**config.mk**
```make
export PLATFORM = ihp-sg13g2
export DESIGN_NAME = syndrome_calc
export DESIGN_NICKNAME = d
export VERILOG_FILES = /design/src/rtl/syndrome_calc.sv
export SDC_FILE = /design/constraint.sdc
export NUM_CORES = 1
export LEC_CHECK = 0
export BUFFER_PORTS_ARGS = -buffer_cell sg13g2_buf_1
export CORE_MARGIN = 20
export CORE_UTILIZATION = 54
export CTS_CLUSTER_SIZE = 8
export DETAILED_ROUTE_END_ITERATION = 7
export PLACE_DENSITY_LB_ADDON = 0.15
export SLEW_MARGIN = 20
export SYNTH_ARGS = -nofsm -noshare
export SYNTH_HDL_FRONTEND = slang
export SYNTH_SLANG_ARGS = --single-unit
```
**constraint.sdc**
```tcl
create_clock -name i_clk -period 3 [get_ports i_clk]
set_input_delay 0.6 -clock i_clk [delete_from_list [all_inputs] [get_ports i_clk]]
set_output_delay 0.6 -clock i_clk [all_outputs]
set_load 0.05 [all_outputs]
```
**src/rtl/syndrome_calc.sv**
```systemverilog
// BCH syndrome calculator over GF(2^10): streams 8-bit beats and produces S1..S8 = r(alpha^j).
// Define SYN_SQUARE_EN to accumulate only the odd syndromes and derive the even ones by squaring.
module syndrome_calc #(
    parameter int unsigned MAX_BITS = 1023
) (
    input  logic       i_clk,
    input  logic       i_rst_n,
    input  logic       i_start,
    input  logic [7:0] i_data,
    input  logic       i_data_valid,
    input  logic       i_last,
    input  logic [2:0] i_last_cnt,
    output logic [9:0] o_S1,
    output logic [9:0] o_S2,
    output logic [9:0] o_S3,
    output logic [9:0] o_S4,
    output logic [9:0] o_S5,
    output logic [9:0] o_S6,
    output logic [9:0] o_S7,
    output logic [9:0] o_S8,
    output logic       o_valid,
    output logic       o_err_free,
    output logic       o_len_err,
    output logic       o_busy
);

    typedef enum logic [1:0] {StIdle, StAcc, StDone} state_e;

    function automatic logic [9:0] mul_alpha(input logic [9:0] x);
        return {x[8:0], 1'b0} ^ (x[9] ? 10'h009 : 10'h000);
    endfunction

    function automatic logic [9:0] mul_alpha_pow(input logic [9:0] x, input int p);
        logic [9:0] r;
        r = x;
        for (int n = 0; n < p; n++) r = mul_alpha(r);
        return r;
    endfunction

`ifdef SYN_SQUARE_EN
    localparam int NumAcc = 4;

    // Accumulator i holds S_(2i+1).
    function automatic int acc_pow(input int i);
        return 2 * i + 1;
    endfunction

    function automatic logic [9:0] gf_sq(input logic [9:0] x);
        logic [9:0] r;
        logic [9:0] p;
        r = '0;
        p = 10'h001;
        for (int i = 0; i < 10; i++) begin
            if (x[i]) r = r ^ p;
            p = mul_alpha(mul_alpha(p));
        end
        return r;
    endfunction
`else
    localparam int NumAcc = 8;

    function automatic int acc_pow(input int i);
        return i + 1;
    endfunction
`endif

    state_e                     state_q, state_d;
    logic [NumAcc-1:0][9:0]     acc_q, acc_d, acc_base, acc_step;
    logic [10:0]                cnt_q, cnt_d, cnt_base;
    logic [11:0]                cnt_sum;
    logic [3:0]                 nbits;
    logic                       valid_q, valid_d;
    logic                       pend_q, pend_d;
    logic                       err_free_q, err_free_d;
    logic                       len_err_q, len_err_d;
    logic                       beat_acc, done_now;

    assign beat_acc = i_data_valid && (i_start || state_q == StAcc);
    assign done_now = beat_acc && i_last;

    always_ff @(posedge i_clk or negedge i_rst_n) begin
        if (!i_rst_n) begin
            state_q <= StIdle;
        end else begin
            state_q <= state_d;
        end
    end

    always_comb begin
        state_d = state_q;
        if (i_start) begin
            state_d = done_now ? StDone : StAcc;
        end else begin
            unique case (state_q)
                StIdle:  state_d = StIdle;
                StAcc:   state_d = done_now ? StDone : StAcc;
                StDone:  state_d = StDone;
                default: state_d = StIdle;
            endcase
        end
    end

    always_comb begin
        o_busy = (state_q == StAcc);
    end

    always_comb begin
        nbits    = (i_last && i_last_cnt != 3'd0) ? {1'b0, i_last_cnt} : 4'd8;
        acc_base = i_start ? '0 : acc_q;
        acc_step = acc_base;
        // Horner steps MSB first; on the last beat only the top nbits bits are stepped.
        for (int b = 7; b >= 0; b--) begin
            if (8 - b <= int'(nbits)) begin
                for (int i = 0; i < NumAcc; i++) begin
                    acc_step[i] = mul_alpha_pow(acc_step[i], acc_pow(i)) ^ {9'b0, i_data[b]};
                end
            end
        end
        acc_d = beat_acc ? acc_step : acc_base;

        cnt_base = i_start ? 11'd0 : cnt_q;
        cnt_sum  = {1'b0, cnt_base} + 12'(nbits);
        cnt_d    = cnt_base;
        if (beat_acc) cnt_d = cnt_sum[11] ? 11'h7ff : cnt_sum[10:0];

        err_free_d = err_free_q;
        len_err_d  = len_err_q;
        valid_d    = valid_q;
        pend_d     = 1'b0;
        if (i_start) begin
            err_free_d = 1'b0;
            len_err_d  = 1'b0;
            valid_d    = 1'b0;
            // A word finished in the start cycle still shows o_valid low for one cycle.
            pend_d     = done_now;
        end else if (pend_q || done_now) begin
            valid_d = 1'b1;
        end
        if (done_now) begin
            // Squares of zero are zero, so the accumulated syndromes decide this alone.
            err_free_d = (acc_step == '0);
            len_err_d  = (32'(cnt_d) > MAX_BITS);
        end
    end

    always_ff @(posedge i_clk or negedge i_rst_n) begin
        if (!i_rst_n) begin
            acc_q      <= '0;
            cnt_q      <= '0;
            valid_q    <= 1'b0;
            pend_q     <= 1'b0;
            err_free_q <= 1'b0;
            len_err_q  <= 1'b0;
        end else begin
            acc_q      <= acc_d;
            cnt_q      <= cnt_d;
            valid_q    <= valid_d;
            pend_q     <= pend_d;
            err_free_q <= err_free_d;
            len_err_q  <= len_err_d;
        end
    end

`ifdef SYN_SQUARE_EN
    logic [9:0] sq2, sq4, sq6, sq8;
    assign sq2  = gf_sq(acc_q[0]);
    assign sq4  = gf_sq(sq2);
    assign sq6  = gf_sq(acc_q[1]);
    assign sq8  = gf_sq(sq4);
    assign o_S1 = acc_q[0];
    assign o_S2 = sq2;
    assign o_S3 = acc_q[1];
    assign o_S4 = sq4;
    assign o_S5 = acc_q[2];
    assign o_S6 = sq6;
    assign o_S7 = acc_q[3];
    assign o_S8 = sq8;
`else
    assign o_S1 = acc_q[0];
    assign o_S2 = acc_q[1];
    assign o_S3 = acc_q[2];
    assign o_S4 = acc_q[3];
    assign o_S5 = acc_q[4];
    assign o_S6 = acc_q[5];
    assign o_S7 = acc_q[6];
    assign o_S8 = acc_q[7];
`endif

    assign o_valid    = valid_q;
    assign o_err_free = err_free_q;
    assign o_len_err  = len_err_q;

endmodule

```
**ihp-sg13g2_excerpts/config.mk**
```make
# Excerpt of ihp-sg13g2/config.mk
# A value set with ?= is a default, which the design's own settings replace.
export DONT_USE_CELLS += \
sg13g2_lgcp_1 \
sg13g2_sighold \
sg13g2_slgcp_1 \
sg13g2_dfrbp_2
export IO_PLACER_V ?= Metal2
export IO_PLACER_H ?= Metal3
export CORE_MARGIN ?= 17.5
export PLACE_DENSITY ?= 0.65
export MIN_ROUTING_LAYER    ?= Metal2
export MAX_ROUTING_LAYER    ?= Metal5
```
**ihp-sg13g2_excerpts/tech.lef**
```lef
# Excerpt of ihp-sg13g2/lef/sg13g2_tech.lef
LAYER Metal2
  TYPE ROUTING ;
  DIRECTION VERTICAL ;
  PITCH 0.48 ;
  WIDTH 0.20 ;
END Metal2
LAYER Metal3
  TYPE ROUTING ;
  DIRECTION HORIZONTAL ;
  PITCH 0.42 ;
  WIDTH 0.20 ;
END Metal3
LAYER Metal4
  TYPE ROUTING ;
  DIRECTION VERTICAL ;
  PITCH 0.48 ;
  WIDTH 0.20 ;
END Metal4
LAYER Metal5
  TYPE ROUTING ;
  DIRECTION HORIZONTAL ;
  PITCH 0.42 ;
  WIDTH 0.20 ;
END Metal5
# Excerpt of ihp-sg13g2/lef/sg13g2_stdcell.lef
SITE CoreSite
  CLASS CORE ;
  SIZE 0.48 BY 3.78 ;
END CoreSite
```
**ihp-sg13g2_excerpts/setRC.tcl**
```tcl
# Excerpt of ihp-sg13g2/setRC.tcl
# kohm/um and pF/um, for estimates until the routed wires are extracted.
set_layer_rc -layer Metal2 -resistance 2.53519E-03 -capacitance 1.69121E-04
set_layer_rc -layer Metal3 -resistance 1.54329E-03 -capacitance 1.82832E-04
set_layer_rc -layer Metal4 -resistance 6.31424E-04 -capacitance 1.66454E-04
set_layer_rc -layer Metal5 -resistance 6.84051E-04 -capacitance 8.57431E-05
set_wire_rc -signal -resistance 2.07259E-03 -capacitance 1.73072E-04
set_wire_rc -clock -resistance 2.48603E-03 -capacitance 1.44812E-04
```
**ihp-sg13g2_excerpts/cells.lib**
```liberty
/* Excerpt of the cell library that the flow read, with its values unchanged. It holds, for a
   selection of cell families, the type with the most total area after synthesis of run 1. Some
   cells of the worst setup path after layout of run 1 are included. Delay tables are given for some
   arcs of that path. Further tables are examples, with their first few index points only. Other
   cells, attributes and tables are omitted. */
/* ihp-sg13g2/lib/sg13g2_stdcell_typ_1p20V_25C.lib */
library (sg13g2_stdcell_typ_1p20V_25C) {
  delay_model : table_lookup;
  capacitive_load_unit (1,pf);
  leakage_power_unit : "1pW";
  time_unit : "1ns";
  voltage_unit : "1V";
  nom_temperature : 25;
  nom_voltage : 1.2;
  operating_conditions (sg13g2_stdcell_typ_1p20V_25C) {
    process : 1;
    temperature : 25;
    voltage : 1.2;
  }
  lu_table_template (TIMING_DELAY_7x7ds1) {
    variable_1 : input_net_transition;
    variable_2 : total_output_net_capacitance;
  }
  power_lut_template (passive_POWER_7x1ds1) {
    variable_1 : input_transition_time;
  }
  cell (sg13g2_a21oi_1) {
    area : 9.072;
    pin (Y) {
      direction : "output";
      function : "!((A1*A2)+B1)";
      max_capacitance : 0.3;
      timing () {
        related_pin : "A1";
        timing_sense : negative_unate;
        timing_type : combinational;
        cell_rise (TIMING_DELAY_7x7ds1) {
          index_1 ("0.0186, 0.0966, 0.174, 0.3294, 0.6408, 1.263, 2.5074");
          index_2 ("0.001, 0.0234, 0.039, 0.0648, 0.108, 0.18, 0.3");
          values ( \
            "0.0469102, 0.178703, 0.268736, 0.417645, 0.666346, 1.08112, 1.77306", \
            "0.0726478, 0.211162, 0.301619, 0.450773, 0.700058, 1.11469, 1.80719", \
            "0.0867366, 0.238452, 0.33006, 0.479457, 0.728737, 1.14493, 1.8359", \
            "0.104241, 0.286579, 0.384197, 0.536899, 0.787412, 1.20277, 1.8944", \
            "0.123357, 0.362764, 0.476565, 0.644055, 0.90416, 1.32262, 2.015", \
            "0.142695, 0.469674, 0.613915, 0.814119, 1.10644, 1.5496, 2.25152", \
            "0.167298, 0.610371, 0.806202, 1.06678, 1.42268, 1.93598, 2.69387" \
          );
        }
      }
    }
    pin (A1) {
      direction : "input";
      capacitance : 0.00301392;
      rise_capacitance : 0.00298592;
      fall_capacitance : 0.00304192;
    }
    pin (A2) {
      direction : "input";
      capacitance : 0.00304949;
      rise_capacitance : 0.00309582;
      fall_capacitance : 0.00300316;
    }
    pin (B1) {
      direction : "input";
      capacitance : 0.00287829;
      rise_capacitance : 0.0029488;
      fall_capacitance : 0.00280779;
    }
  }
  cell (sg13g2_dfrbpq_1) {
    area : 48.9888;
    cell_leakage_power : 510.516;
    pin (Q) {
      direction : "output";
      function : "IQ";
      max_capacitance : 0.3;
    }
    pin (CLK) {
      direction : "input";
      capacitance : 0.00276968;
      rise_capacitance : 0.00296935;
      fall_capacitance : 0.00253673;
      internal_power () {
        rise_power (passive_POWER_7x1ds1) {
          index_1 ("0.0186, 0.0966, 0.174");
          values ( \
            "0.0110468, 0.0106605, 0.0106869" \
          );
        }
      }
    }
    pin (D) {
      direction : "input";
      capacitance : 0.00141962;
      rise_capacitance : 0.00140953;
      fall_capacitance : 0.00142972;
    }
    pin (RESET_B) {
      direction : "input";
      capacitance : 0.00508666;
      rise_capacitance : 0.00509659;
      fall_capacitance : 0.00507838;
    }
    ff (IQ,IQN) {
      clear : "RESET_B'";
      clocked_on : "CLK";
      next_state : "D";
    }
  }
  cell (sg13g2_o21ai_1) {
    area : 9.072;
    cell_leakage_power : 126.64;
    pin (Y) {
      direction : "output";
      function : "!((A1+A2)*B1)";
      max_capacitance : 0.3;
      timing () {
        related_pin : "A2";
        timing_sense : negative_unate;
        timing_type : combinational;
        cell_rise (TIMING_DELAY_7x7ds1) {
          index_1 ("0.0186, 0.0966, 0.174, 0.3294, 0.6408, 1.263, 2.5074");
          index_2 ("0.001, 0.0234, 0.039, 0.0648, 0.108, 0.18, 0.3");
          values ( \
            "0.0584838, 0.216364, 0.323736, 0.501108, 0.797254, 1.29094, 2.11355", \
            "0.0878974, 0.251992, 0.359716, 0.537206, 0.834034, 1.32767, 2.1505", \
            "0.108542, 0.286795, 0.394957, 0.572486, 0.869307, 1.3633, 2.186", \
            "0.138326, 0.351492, 0.466028, 0.646014, 0.942668, 1.43697, 2.25916", \
            "0.182284, 0.454787, 0.590403, 0.787454, 1.09313, 1.58775, 2.4096", \
            "0.246029, 0.602823, 0.773941, 1.01491, 1.36082, 1.8818, 2.7062", \
            "0.341258, 0.812032, 1.03885, 1.34698, 1.78162, 2.39048, 3.28783" \
          );
        }
      }
    }
    pin (A1) {
      direction : "input";
      capacitance : 0.00337155;
      rise_capacitance : 0.00346418;
      fall_capacitance : 0.00327892;
    }
    pin (A2) {
      direction : "input";
      capacitance : 0.0033406;
      rise_capacitance : 0.00352754;
      fall_capacitance : 0.00315366;
    }
    pin (B1) {
      direction : "input";
      capacitance : 0.00320963;
      rise_capacitance : 0.00329962;
      fall_capacitance : 0.00311964;
    }
  }
  cell (sg13g2_xnor2_1) {
    area : 14.5152;
    cell_leakage_power : 194.767;
    pin (Y) {
      direction : "output";
      function : "!(A^B)";
      max_capacitance : 0.3;
    }
    pin (A) {
      direction : "input";
      capacitance : 0.00562179;
      rise_capacitance : 0.00565498;
      fall_capacitance : 0.0055886;
    }
    pin (B) {
      direction : "input";
      capacitance : 0.00508831;
      rise_capacitance : 0.00510961;
      fall_capacitance : 0.00506701;
    }
  }
}
```
* The excerpt's cells in the synthesized netlist of run 1
** Cells by type
- dfrbpq_1 :: number 97, total area 4751.9 sq um
- xnor2_1 :: number 211, total area 3062.7 sq um
- o21ai_1 :: number 240, total area 2177.3 sq um
- a21oi_1 :: number 190, total area 1723.7 sq um
- other types (38) :: number 1996, total area 21654.9 sq um
- all cells :: number 2734, total area 33370.4 sq um

* Worst setup path after layout of run 1, arc by arc
Extracted parasitics: loads include the wires, and delays are computed at the effective capacitance, not at the whole load.
** Start of the path
- Path kind :: input to register
- Arrival at the input port :: 0.6000 ns
** Arcs
- buf_16 :: pins A->X, transitions fall->fall, input wire delay 0.0003 ns, input slew 0.0005 ns, load 0.0207 pF, cell delay 0.0580 ns, output arrival 0.6583 ns
- buf_16 :: pins A->X, transitions fall->fall, input wire delay 0.0002 ns, input slew 0.0192 ns, load 0.0644 pF, cell delay 0.0736 ns, output arrival 0.7320 ns
- nor2b_2 :: pins B_N->Y, transitions fall->fall, input wire delay 0.0038 ns, input slew 0.0278 ns, load 0.0141 pF, cell delay 0.0915 ns, output arrival 0.8274 ns
- buf_8 :: pins A->X, transitions fall->fall, input wire delay 0.0001 ns, input slew 0.0383 ns, load 0.0703 pF, cell delay 0.0956 ns, output arrival 0.9231 ns
- buf_16 :: pins A->X, transitions fall->fall, input wire delay 0.0012 ns, input slew 0.0414 ns, load 0.0220 pF, cell delay 0.0777 ns, output arrival 1.0020 ns
- buf_16 :: pins A->X, transitions fall->fall, input wire delay 0.0004 ns, input slew 0.0208 ns, load 0.0570 pF, cell delay 0.0738 ns, output arrival 1.0762 ns
- buf_16 :: pins A->X, transitions fall->fall, input wire delay 0.0016 ns, input slew 0.0261 ns, load 0.0367 pF, cell delay 0.0730 ns, output arrival 1.1507 ns
- buf_8 :: pins A->X, transitions fall->fall, input wire delay 0.0006 ns, input slew 0.0228 ns, load 0.0275 pF, cell delay 0.0743 ns, output arrival 1.2255 ns
- a21oi_1 :: pins A1->Y, transitions fall->rise, input wire delay 0.0003 ns, input slew 0.0254 ns, load 0.0044 pF, cell delay 0.0694 ns, output arrival 1.2953 ns
- a22oi_1 :: pins B2->Y, transitions rise->fall, input wire delay 0.0000 ns, input slew 0.0868 ns, load 0.0072 pF, cell delay 0.0865 ns, output arrival 1.3818 ns
- a221oi_1 :: pins A1->Y, transitions fall->rise, input wire delay 0.0001 ns, input slew 0.0750 ns, load 0.0151 pF, cell delay 0.2545 ns, output arrival 1.6364 ns
- buf_2 :: pins A->X, transitions rise->rise, input wire delay 0.0004 ns, input slew 0.2463 ns, load 0.0124 pF, cell delay 0.1526 ns, output arrival 1.7894 ns
- or3_1 :: pins B->X, transitions rise->rise, input wire delay 0.0001 ns, input slew 0.0447 ns, load 0.0110 pF, cell delay 0.1047 ns, output arrival 1.8942 ns
- buf_1 :: pins A->X, transitions rise->rise, input wire delay 0.0000 ns, input slew 0.0564 ns, load 0.0041 pF, cell delay 0.0750 ns, output arrival 1.9692 ns
- nand3_1 :: pins B->Y, transitions rise->fall, input wire delay 0.0000 ns, input slew 0.0278 ns, load 0.0164 pF, cell delay 0.1497 ns, output arrival 2.1189 ns
- buf_1 :: pins A->X, transitions fall->fall, input wire delay 0.0003 ns, input slew 0.1595 ns, load 0.0094 pF, cell delay 0.1234 ns, output arrival 2.2426 ns
- and3_1 :: pins B->X, transitions fall->fall, input wire delay 0.0001 ns, input slew 0.0417 ns, load 0.0138 pF, cell delay 0.1096 ns, output arrival 2.3523 ns
- buf_1 :: pins A->X, transitions fall->fall, input wire delay 0.0001 ns, input slew 0.0564 ns, load 0.0037 pF, cell delay 0.0753 ns, output arrival 2.4277 ns
- nor3_1 :: pins B->Y, transitions fall->rise, input wire delay 0.0000 ns, input slew 0.0227 ns, load 0.0117 pF, cell delay 0.1678 ns, output arrival 2.5955 ns
- a221oi_1 :: pins B1->Y, transitions rise->fall, input wire delay 0.0002 ns, input slew 0.1824 ns, load 0.0046 pF, cell delay 0.1190 ns, output arrival 2.7147 ns
- a22oi_1 :: pins A1->Y, transitions fall->rise, input wire delay 0.0000 ns, input slew 0.0934 ns, load 0.0090 pF, cell delay 0.1295 ns, output arrival 2.8443 ns
- nand4_1 :: pins B->Y, transitions rise->fall, input wire delay 0.0001 ns, input slew 0.1163 ns, load 0.0203 pF, cell delay 0.2626 ns, output arrival 3.1069 ns
- or4_1 :: pins A->X, transitions fall->fall, input wire delay 0.0005 ns, input slew 0.2513 ns, load 0.0221 pF, cell delay 0.3284 ns, output arrival 3.4359 ns
- o21ai_1 :: pins A2->Y, transitions fall->rise, input wire delay 0.0007 ns, input slew 0.1098 ns, load 0.0023 pF, cell delay 0.1010 ns, output arrival 3.5375 ns
** At the end point
- Arrival :: 3.5376 ns
- Data required time :: 3.1816 ns
- Path slack :: -0.3560 ns

==> results.ini, run 1 <==
[die]
rows=65
dieArea_mm2=0.08329
start_util_pct=54.74
die-height_um=288.6
tap_cells=0
ios=100
core-area_mm2=0.06097
die_w_um=288.6

[sta]
rsz0062_at_grt=true
holdWs_ps=273.0
relSlewSlack_pct=80.13
setup_viol=9
finalMaxSlewViolations=0
hold_viol=0
period_needed_ps=3356
max_slew.worst_pin.slew_ps=498.2
max_freq_mhz=298.0
fin_ws_ps=-356.0
skew_ps=5.755
period_share_pct=111.9
drv_fanout=1

[cts]
clk_latency_ps=320
cts_tree=built
clock-sinks=97
htreeDepth=4
clk_pin_slew_ps=30
cts_hold_buf=0
clk_root_buffer_cell=buf_8
cts.path.max_buffers=2
numCtsBuffers=17

[cells_and_area]
nNetsFinal=3790
syn2layout_area_growth_pct=27.45
drive_above_1_share_pct=11.14
nFillCells=3163
fin_cells=3787
n_antenna_cell=0

[global_routing]
track_usage_pct=19.15
gr-total-overflow=0
grt_pass1_wl_um=181200
antenna_found_initial=0
grt_max_degree=17
grt_pass1_vias=24297

[outcome]
failed_checks=max-fanout violations, negative setup slack
status=complete, but fails checks

[worst_setup_path]
cp_cell_sequence=buf_16 > buf_16 > nor2b_2 > buf_8 > buf_16 > buf_16 > buf_16 > buf_8 > a21oi_1 > a22oi_1 > a221oi_1 > buf_2 > or3_1 > buf_1 > nand3_1 > buf_1 > and3_1 > buf_1 > nor3_1 > a221oi_1 > a22oi_1 > nand4_1 > or4_1 > o21ai_1
slowest_stage=or4_1
critPathTopFamily=simple AND/OR/NAND/NOR gates
crit_top_cell=buf_16
arrival_ps=3540
path_class=input pin to flip-flop
worstSetupEndpointType=flip-flop
worst_path_largest_cell_delay_ps=330
critPathBufInv=11
critical_path.max_fanout=8
critical_path_required_ps=3180
start_kind=input pin

[power]
power_density_mw_per_mm2=442.0
clkPwrFrac_pct=7.0
power_leakage_nw=1425
seqPwrFrac_pct=14.2
p_sw_mw=9.161
ir_worst_vdd_mv=13.37
intPower_mw=9.639
pwr-share-comb_pct=78.8
switching_share_pct=48.73

[min_path]
hold_path_class=flip-flop to flip-flop

[detailed_routing]
drtIter0Drc=3279
wl_per_cell_um=33.86
metal2_length_um=47230
routed-wl-metal3_um=58760
drt_wl_total_um=128200
dr.pass1.iters=7
wl_metal4_um=17830
ant_nets=0
drc_errors=0
dr_total_vias=26483
vias_per_cell=6.993

[placed_design]
dp_hpwl_um=104300
pre_cts_ws_ps=-829.2
place_congestion=0.6743
dp.cells=3636
io_buffers=99

[yosys]
ys_seq_area_share_pct=14.24
synth_top_area_cell=dfrbpq_1
synth-main-ff-cell=dfrbpq_1
syn_nets=2750
synth_cell_type_count=42
syn_avg_cell_area_um2=12.21
netlist.area_leader.share_pct=14.24
synth_area_mm2=0.03337
netlist_instances=2734
synth_area_leaders=dfrbpq_1 (14%), xnor2_1 (9.2%), o21ai_1 (6.5%)
synth-seq-cells=97
yosysWarnings=1

[flow_run]
cap_viol_max_count=0

## placed cells by master, fill, tap and decap left out, types with 36 or more instances in the layout
cell / instances
and3_1: 39
nand2b_1: 58
nor2b_1: 37
nor3_1: 78
nor2_1: 188
a21oi_1: 173
a21o_1: 71
xnor2_1: 211
a22oi_1: 96
or3_1: 36
o21ai_1: 240
mux2_1: 103
a221oi_1: 125
dfrbpq_1: 97
buf_8: 77
nand3_1: 114
buf_1: 1109
nand2_1: 204
xor2_1: 102
inv_1: 48
and2_1: 70
nand4_1: 36
buf_2: 201
## power by group through the flow
stage,combinational (mW),sequential [mW],clock (mW)
after global placement,13.2,2.66,0
after CTS,13.8,2.66,1.31
final,14.8,2.67,1.31
after detailed placement,13.4,2.68,0
after global routing,15.7,2.71,1.36
after floorplan,8.37,2.98,0
## layer usage
| layer | part of all wire [%] | vias up | GRT usage, % |
|---|---|---|---|
| Metal5 | 3.4 | - | 1.439 |
| Metal3 | 46 | 2486 | 33.09 |
| Metal1 | - | 11796 | - |
| Metal2 | 37 | 11907 | 39.87 |
| Metal4 | 14 | 294 | 2.897 |
## per-stage QoR
step	power [mW]	utilization (%)	instance area [um^2]	TNS (ps)
final	18.80	69.76	42540	-1161
after global routing	19.72	69.76	42540	-1918
after CTS	17.80	67.84	41360	-552.2
after detailed placement	16.10	65.28	39800	-13100
after global placement	15.82	65.28	39800	-10070
after floorplan	11.35	-	33400	-76.61
## registers in the layout (all words and copies together) (netlist names), 10 cells and up
| signal | count |
|---|---|
| o_S5 | 10 |
| o_S2 | 10 |
| o_S6 | 10 |
| o_S8 | 10 |
| o_S7 | 10 |
| o_S1 | 10 |
| cnt_q | 11 |
| o_S3 | 10 |
| o_S4 | 10 |
## Yosys cell counts, drive strengths merged, types with 96 or more instances
library cell	number
a221oi	125
a22oi	96
nand3	114
nand2	212
o21ai	240
buf	404
nor2	196
xor2	102
a21oi	195
xnor2	211
dfrbpq	97
mux2	112
## cell type report
| class | count | area (um^2) | share of cell area [%] |
|---|---|---|---|
| Multi-Input combinational cell | 2198 | 24310 | 57.15 |
| Sequential cell | 97 | 4752 | 11.17 |
| Clock buffer | 17 | 749.3 | 1.762 |
| Clock inverter | 15 | 81.65 | 0.1920 |
| Timing Repair Buffer | 1425 | 12450 | 29.26 |
| Inverter | 35 | 197.8 | 0.4650 |
## path summary, 6_finish.rpt
path	startpoint	to	slack, ps	cells past startpoint
max in group asynchronous	i_rst_n	o_S6[4]	1680	4
hold / removal	state_q[0]	state_q[1]	270	1
setup reg to reg	o_S6[8]	o_err_free	-170	17
hold reg to reg	state_q[0]	state_q[1]	270	1
min in group asynchronous	i_rst_n	state_q[0]	880	2
setup / recovery	i_last_cnt[0]	o_err_free	-360	24
## cell families (layout without fill, tap and decap cells)
kind of cell | after synthesis | after routing | share of synthesized area, %
multiplexers | 113 | 113 | 6.236
XOR/XNOR | 313 | 313 | 13.61
AND/OR/NAND/NOR | 1045 | 1045 | 28.88
flip-flops | 97 | 97 | 14.24
buffers and inverters | 439 | 1492 | 13.86
AO/OA/AOI/OAI | 727 | 727 | 23.17
## worst reg2reg max path: stages (launching register included)
cell,delay (ps)
dfrbpq_1,290
xnor2_1,300
mux2_1,270
a22oi_1,180
nand2_1,130
xnor2_1,120
buf_1,110
buf_1,80
xnor2_1,130
nor2_1,80
nor4_2,190
xnor2_1,160
buf_1,130
xor2_1,70
a22oi_1,120
nand4_1,260
or4_1,330
o21ai_1,100
## timing repair
item,CTS,global route
setup buffers,65,62
endpoints found under the hold margin,0,0
pin swaps,50,73
resized for setup,41,113
endpoints found under the setup margin,17,27
Note: power is estimated with default switching activity, not from simulation.
==> inputs of run 2 (changes only) <==
--- a/config.mk
+++ b/config.mk
@@ -6,7 +6,6 @@
 export NUM_CORES = 1
 export LEC_CHECK = 0
 export BUFFER_PORTS_ARGS = -buffer_cell sg13g2_buf_1
-export CORE_MARGIN = 20
 export CORE_UTILIZATION = 54
 export CTS_CLUSTER_SIZE = 8
 export DETAILED_ROUTE_END_ITERATION = 7
==> results.ini, run 2 (synthesis results as in run 1) <==
[worst_setup_path]
critPathTopFamily=buffers and inverters
critPathBufInv=11  ; unchanged
worst_path_largest_cell_delay_ps=210  ; -120 ps
slowest_stage=nor4_2
critical_path_required_ps=3190  ; about the same
critical_path.max_fanout=8  ; unchanged
path_class=input pin to flip-flop
crit_top_cell=buf_2
start_kind=input pin
arrival_ps=3610  ; +70 ps
worstSetupEndpointType=flip-flop

[die]
ios=100  ; unchanged
tap_cells=0  ; unchanged
core-area_mm2=0.06097  ; unchanged
start_util_pct=54.74  ; unchanged
die-height_um=283.6  ; -1.7%
dieArea_mm2=0.08043  ; -3.4%
die_w_um=283.6  ; -1.7%
rows=65  ; unchanged

[detailed_routing]
metal2_length_um=47880  ; +1.4%
dr.pass1.iters=5  ; -2
drtIter0Drc=3472  ; +5.9%
drt_wl_total_um=132700  ; +3.5%
drc_errors=0  ; unchanged
vias_per_cell=7.048  ; +0.79%
top_layer=Metal5
routed-wl-metal3_um=59240  ; +0.82%
dr_total_vias=27594  ; +4.2%
wl_metal4_um=20640  ; +16%
wl_per_cell_um=33.89  ; about the same
ant_nets=0  ; unchanged

[power]
ir_worst_vdd_mv=25.27  ; +89%
switching_share_pct=48.70  ; about the same
power_leakage_nw=1364  ; -4.3%
pwr-share-comb_pct=79.2  ; +0.4 points
power_mw=19.32  ; +2.7%
seqPwrFrac_pct=13.8  ; -0.4 points
power_density_mw_per_mm2=439.0  ; -0.68%
p_sw_mw=9.407  ; +2.7%
clkPwrFrac_pct=7.0  ; about the same
intPower_mw=9.908  ; +2.8%

[sta]
rsz0062_at_grt=true
drv_fanout=1  ; unchanged
max_slew.worst_pin.slew_ps=435.5  ; -62.78 ps
period_share_pct=114.1  ; +2.2 points
period_needed_ps=3423  ; +66.87 ps
setup_viol=14  ; +5
finalMaxSlewViolations=0  ; unchanged
hold_viol=0  ; unchanged
max_freq_mhz=292.2  ; -2.0%
skew_ps=7.149  ; +1.394 ps
fin_ws_ps=-422.9  ; -66.87 ps
relSlewSlack_pct=82.63  ; +2.5 points

[cells_and_area]
layout_common_cells=buf_1 (1170), o21ai_1 (240), buf_2 (226)
final_common_cell=buf_1
nNetsFinal=3918  ; +3.4%
fin_util_pct=72.17  ; +2.4 points
multiInputGateArea_mm2=0.02444  ; +0.55%
syn2layout_area_growth_pct=31.85
design_area_mm2=0.04400  ; +3.5%
top_register=cnt_q
nFillCells=3015  ; -4.7%
seq_area_mm2=0.004752  ; unchanged
n_antenna_cell=0  ; unchanged
largest_reg_flops=11  ; unchanged
drive_above_1_share_pct=13.03  ; +1.9 points
fin_cells=3915  ; +3.4%

[cts]
clk_latency_ps=320  ; about the same
clk_root_buffer_cell=buf_8
cts.path.max_buffers=2  ; unchanged
htreeDepth=4  ; unchanged
cts_hold_buf=0  ; unchanged
numCtsBuffers=17  ; unchanged
clock-sinks=97  ; unchanged
cts_tree=built
clk_pin_slew_ps=40  ; about the same

[global_routing]
grt_pass1_vias=25043  ; +3.1%
grt_max_degree=17  ; unchanged
grt_pass1_wl_um=187500  ; +3.5%
antenna_found_initial=0  ; unchanged
gr-total-overflow=0  ; unchanged
track_usage_pct=20.61  ; +1.5 points

[min_path]
hold_path_class=flip-flop to flip-flop

[placed_design]
dp.cells=3665  ; +0.80%
place_area_mm2=0.04023  ; +1.1%
place_congestion=0.6753  ; +0.15%
dp_hpwl_um=105000  ; +0.61%
io_buffers=99  ; unchanged

[flow_run]
cap_viol_max_count=0  ; unchanged

[outcome]
status=complete, but fails checks
failed_checks=max-fanout violations, negative setup slack

run 2: cell count changes in the layout (fill, tap and decap cells not counted), moves of 4 or more:
cell / before / now
a21oi_1: 173 / 163
a21oi_2: 22 / 32
buf_1: 1109 / 1170
buf_2: 201 / 226
buf_4: 32 / 63
buf_8: 77 / 90
nand2_1: 204 / 200
nand2_2: 8 / 12
nor4_1: 30 / 25
nor4_2: 13 / 18
run 2: final cells by class:
class	count	area share, %
Clock inverter	15	0.1856
Inverter	35	0.4494
Sequential cell	97	10.80
Clock buffer	17	1.703
Timing Repair Buffer	1553	31.32
Multi-Input combinational cell	2198	55.54
run 2: worst paths after layout:
check,from,to,slack [ps],cells past startpoint
worst min-delay path,state_q[0],state_q[1],290,1
worst max register to register,o_S8[8],o_err_free,-230,17
min in group asynchronous,i_rst_n,cnt_q[1],730,1
worst max-delay path,i_last_cnt[1],o_err_free,-420,25
worst min register to register,state_q[0],state_q[1],290,1
max in group asynchronous,i_rst_n,o_S8[9],1610,4
run 2: power by group through the flow:
stage / clock [mW] / sequential, mW / combinational [mW]
2_1_floorplan: 0 / 2.98 / 8.37
3_3_place_gp: 0 / 2.66 / 13.1
3_5_place_dp: 0 / 2.67 / 13.4
4_1_cts: 1.34 / 2.66 / 14.1
5_1_grt: 1.40 / 2.70 / 16.1
6_report: 1.35 / 2.67 / 15.3
run 2: worst reg2reg max path, stage by stage (launching register included):
cell and delay, ps:
dfrbpq_1 250, xnor2_1 340, mux2_2 280, mux2_2 200
a21oi_2 50, a221oi_1 230, buf_1 130, buf_1 100
o21ai_1 100, and3_1 110, a221oi_1 200, or2_1 160
buf_2 100, a22oi_1 80, o21ai_1 140, nand4_1 320
or4_1 230, o21ai_1 80
run 2: routing by layer:
layer	up-vias	GRT usage (%)
Metal1	12056	-
Metal2	12284	43.33
Metal3	2857	34.71
Metal4	397	3.610
Metal5	-	1.680
run 2: through the flow:
| step | setup WS, ps | hold WS [ps] | setup TNS (ps) |
|---|---|---|---|
| 6_report | -422.9 | 294.0 | -2019 |
| 5_1_grt | -421.7 | 327.8 | -3352 |
| 4_1_cts | -142.4 | 294.5 | -292.0 |
| 3_5_place_dp | -920.2 | 285.7 | -14840 |
| 3_3_place_gp | -879.8 | 257.0 | -11690 |
| 2_1_floorplan | -76.61 | 254.5 | -76.61 |
run 2: repair_timing:
item,CTS,global route
resized for setup,153,96
setup endpoints to repair,19,20
setup buffers,154,91
endpoints found under the hold margin,0,0
pin swaps,122,134
==> inputs of run 3 (changes only) <==
==> constraint.sdc (replaced) <==
create_clock -name i_clk -period 3 [get_ports i_clk]
set_input_delay 0.6 -clock i_clk [delete_from_list [all_inputs] [get_ports i_clk]]
set_output_delay 0.6 -clock i_clk [all_outputs]
set_load 0.1 [all_outputs]
==> results.ini, run 3 (synthesis results as in run 1) <==
[sta]
relSlewSlack_pct=79.66  ; -3.0 points
fin_ws_ps=-299.6  ; +123.3 ps
setup_viol=8  ; -6
period_needed_ps=3300  ; -123.3 ps
finalMaxSlewViolations=0  ; unchanged
holdWs_ps=283.7  ; -10.37 ps
max_slew.worst_pin.slew_ps=509.9  ; +74.49 ps
skew_ps=16.42  ; +9.269 ps
hold_viol=0  ; unchanged
drv_fanout=1  ; unchanged
max_freq_mhz=303.1  ; +3.7%
timing.setup.tns_ps=-1142  ; +876.7 ps
rsz0062_at_grt=true
period_share_pct=110.0  ; -4.1 points

[placed_design]
place_congestion=0.6778  ; +0.37%
place_area_mm2=0.04005  ; -0.43%
dp_hpwl_um=105300  ; +0.26%
io_buffers=99  ; unchanged

[outcome]
failed_checks=max-fanout violations, negative setup slack
status=complete, but fails checks

[die]
tap_cells=0  ; unchanged
start_util_pct=54.74  ; unchanged
core-area_mm2=0.06097  ; unchanged
die_w_um=283.6  ; unchanged
die-height_um=283.6  ; unchanged
ios=100  ; unchanged
dieArea_mm2=0.08043  ; unchanged
rows=65  ; unchanged

[worst_setup_path]
startpoint=i_start
path_class=input pin to flip-flop
arrival_ps=3480  ; -130 ps
start_kind=input pin
worstSetupEndpointType=flip-flop
critical_path.max_fanout=8  ; unchanged
r2r-start=o_S4[9]
critical_path_required_ps=3180  ; about the same

[cts]
htreeDepth=4  ; unchanged
cts_tree=built
clk_latency_ps=320  ; about the same
clk_pin_slew_ps=30  ; about the same
clk_root_buffer_cell=buf_8
cts_hold_buf=0  ; unchanged
cts.path.max_buffers=2  ; unchanged
numCtsBuffers=17  ; unchanged
clock-sinks=97  ; unchanged

[power]
power_density_mw_per_mm2=451.4  ; +2.8%
power_mw=19.81  ; +2.5%
ir_worst_vdd_mv=16.23  ; -36%
power_leakage_nw=1354  ; -0.72%

[detailed_routing]
metal2_length_um=48420  ; +1.1%
dr_total_vias=27221  ; -1.4%
dr.pass1.iters=5  ; unchanged
drtIter0Drc=3576  ; +3.0%
drc_errors=0  ; unchanged
wl_metal4_um=19700  ; -4.6%
wl_per_cell_um=33.86  ; about the same
ant_nets=0  ; unchanged
vias_per_cell=6.957  ; -1.3%
drt_wl_total_um=132500  ; -0.14%
routed-wl-metal3_um=59310  ; +0.12%

[global_routing]
grt_max_degree=17  ; unchanged
gr-total-overflow=0  ; unchanged
antenna_found_initial=0  ; unchanged
grt_pass1_vias=24895  ; -0.59%
grt_pass1_wl_um=187000  ; -0.29%
track_usage_pct=20.55  ; -0.053 points

[cells_and_area]
layout_common_cells=buf_1 (1189), o21ai_1 (240), buf_2 (218)
largest_reg_flops=11  ; unchanged
syn2layout_area_growth_pct=31.48
n_antenna_cell=0  ; unchanged
drive_above_1_share_pct=12.98  ; -0.044 points
top_register=cnt_q
design_area_mm2=0.04388  ; -0.28%
final_common_cell=buf_1
nNetsFinal=3916  ; -0.051%

[min_path]
hold_path_class=flip-flop to flip-flop
hp-start=state_q[0]

[flow_run]
cap_viol_max_count=0  ; unchanged

[run 3: worst max-delay path, stage by stage]
cell      delay, ps
buf_2           100
buf_8           110
buf_1           120
nand3b_1        150
buf_2           160
nor3_1          190
a221oi_1        140
o21ai_1         120
buf_2           170
or4_1           110
nand4_1         190
buf_1           120
buf_1            70
nor2_1          120
xor2_1          100
mux2_1          140
or4_1           240
nor4_2          160
buf_2           120
nand4_1         120
o21ai_1         110
[run 3: metal layers]
metal   vias to the layer above  share of wire, %  global-route usage, %
Metal1                    12057                 -                      -
Metal2                    12096                37                  42.73
Metal3                     2755                45                  34.63
Metal4                      313                15                  3.787
Metal5                        -               3.8                  1.907
[run 3: metrics by stage]
| stage | worst slack (ps) | utilization, % | std cells |
|---|---|---|---|
| floorplan | -76.61 | - | 2734 |
| global placement | -728.5 | 65.69 | 3664 |
| detailed placement | -766.9 | 65.69 | 3664 |
| CTS | -145.5 | 69.95 | 3831 |
| global route | -399.3 | 71.97 | 3913 |
| finish | -299.6 | 71.97 | 3913 |
[run 3: where the power goes]
part / switching (mW) / internal [mW] / total (mW)
clock: 0.519 / 0.816 / 1.34
sequential: 0.351 / 2.28 / 2.63
combinational: 9.14 / 6.70 / 15.8
total: 10.0 / 9.80 / 19.8
[run 3: final timing paths]
kind	end	slack (ps)	depth (start not counted)
setup reg to reg	o_err_free	-70	16
min in group asynchronous	o_S2[7]	830	1
hold / removal	state_q[1]	280	1
max in group asynchronous	pend_q	1590	3
setup / recovery	o_err_free	-300	21
hold reg to reg	state_q[1]	280	1
[run 3: timing repair]
action,4_1_cts,5_1_grt
setup endpoints to repair,13,20
pin swaps,127,143
resized for setup,122,124
setup buffers,139,93
[run 3: layout make-up]
class,count,area [um^2]
clock inverter,15,81.65
clock buffer,17,749.3
timing repair buffer,1551,13580
fill,3068,17090
inverter,35,199.6
multi-input combinational,2198,24510
sequential,97,4754
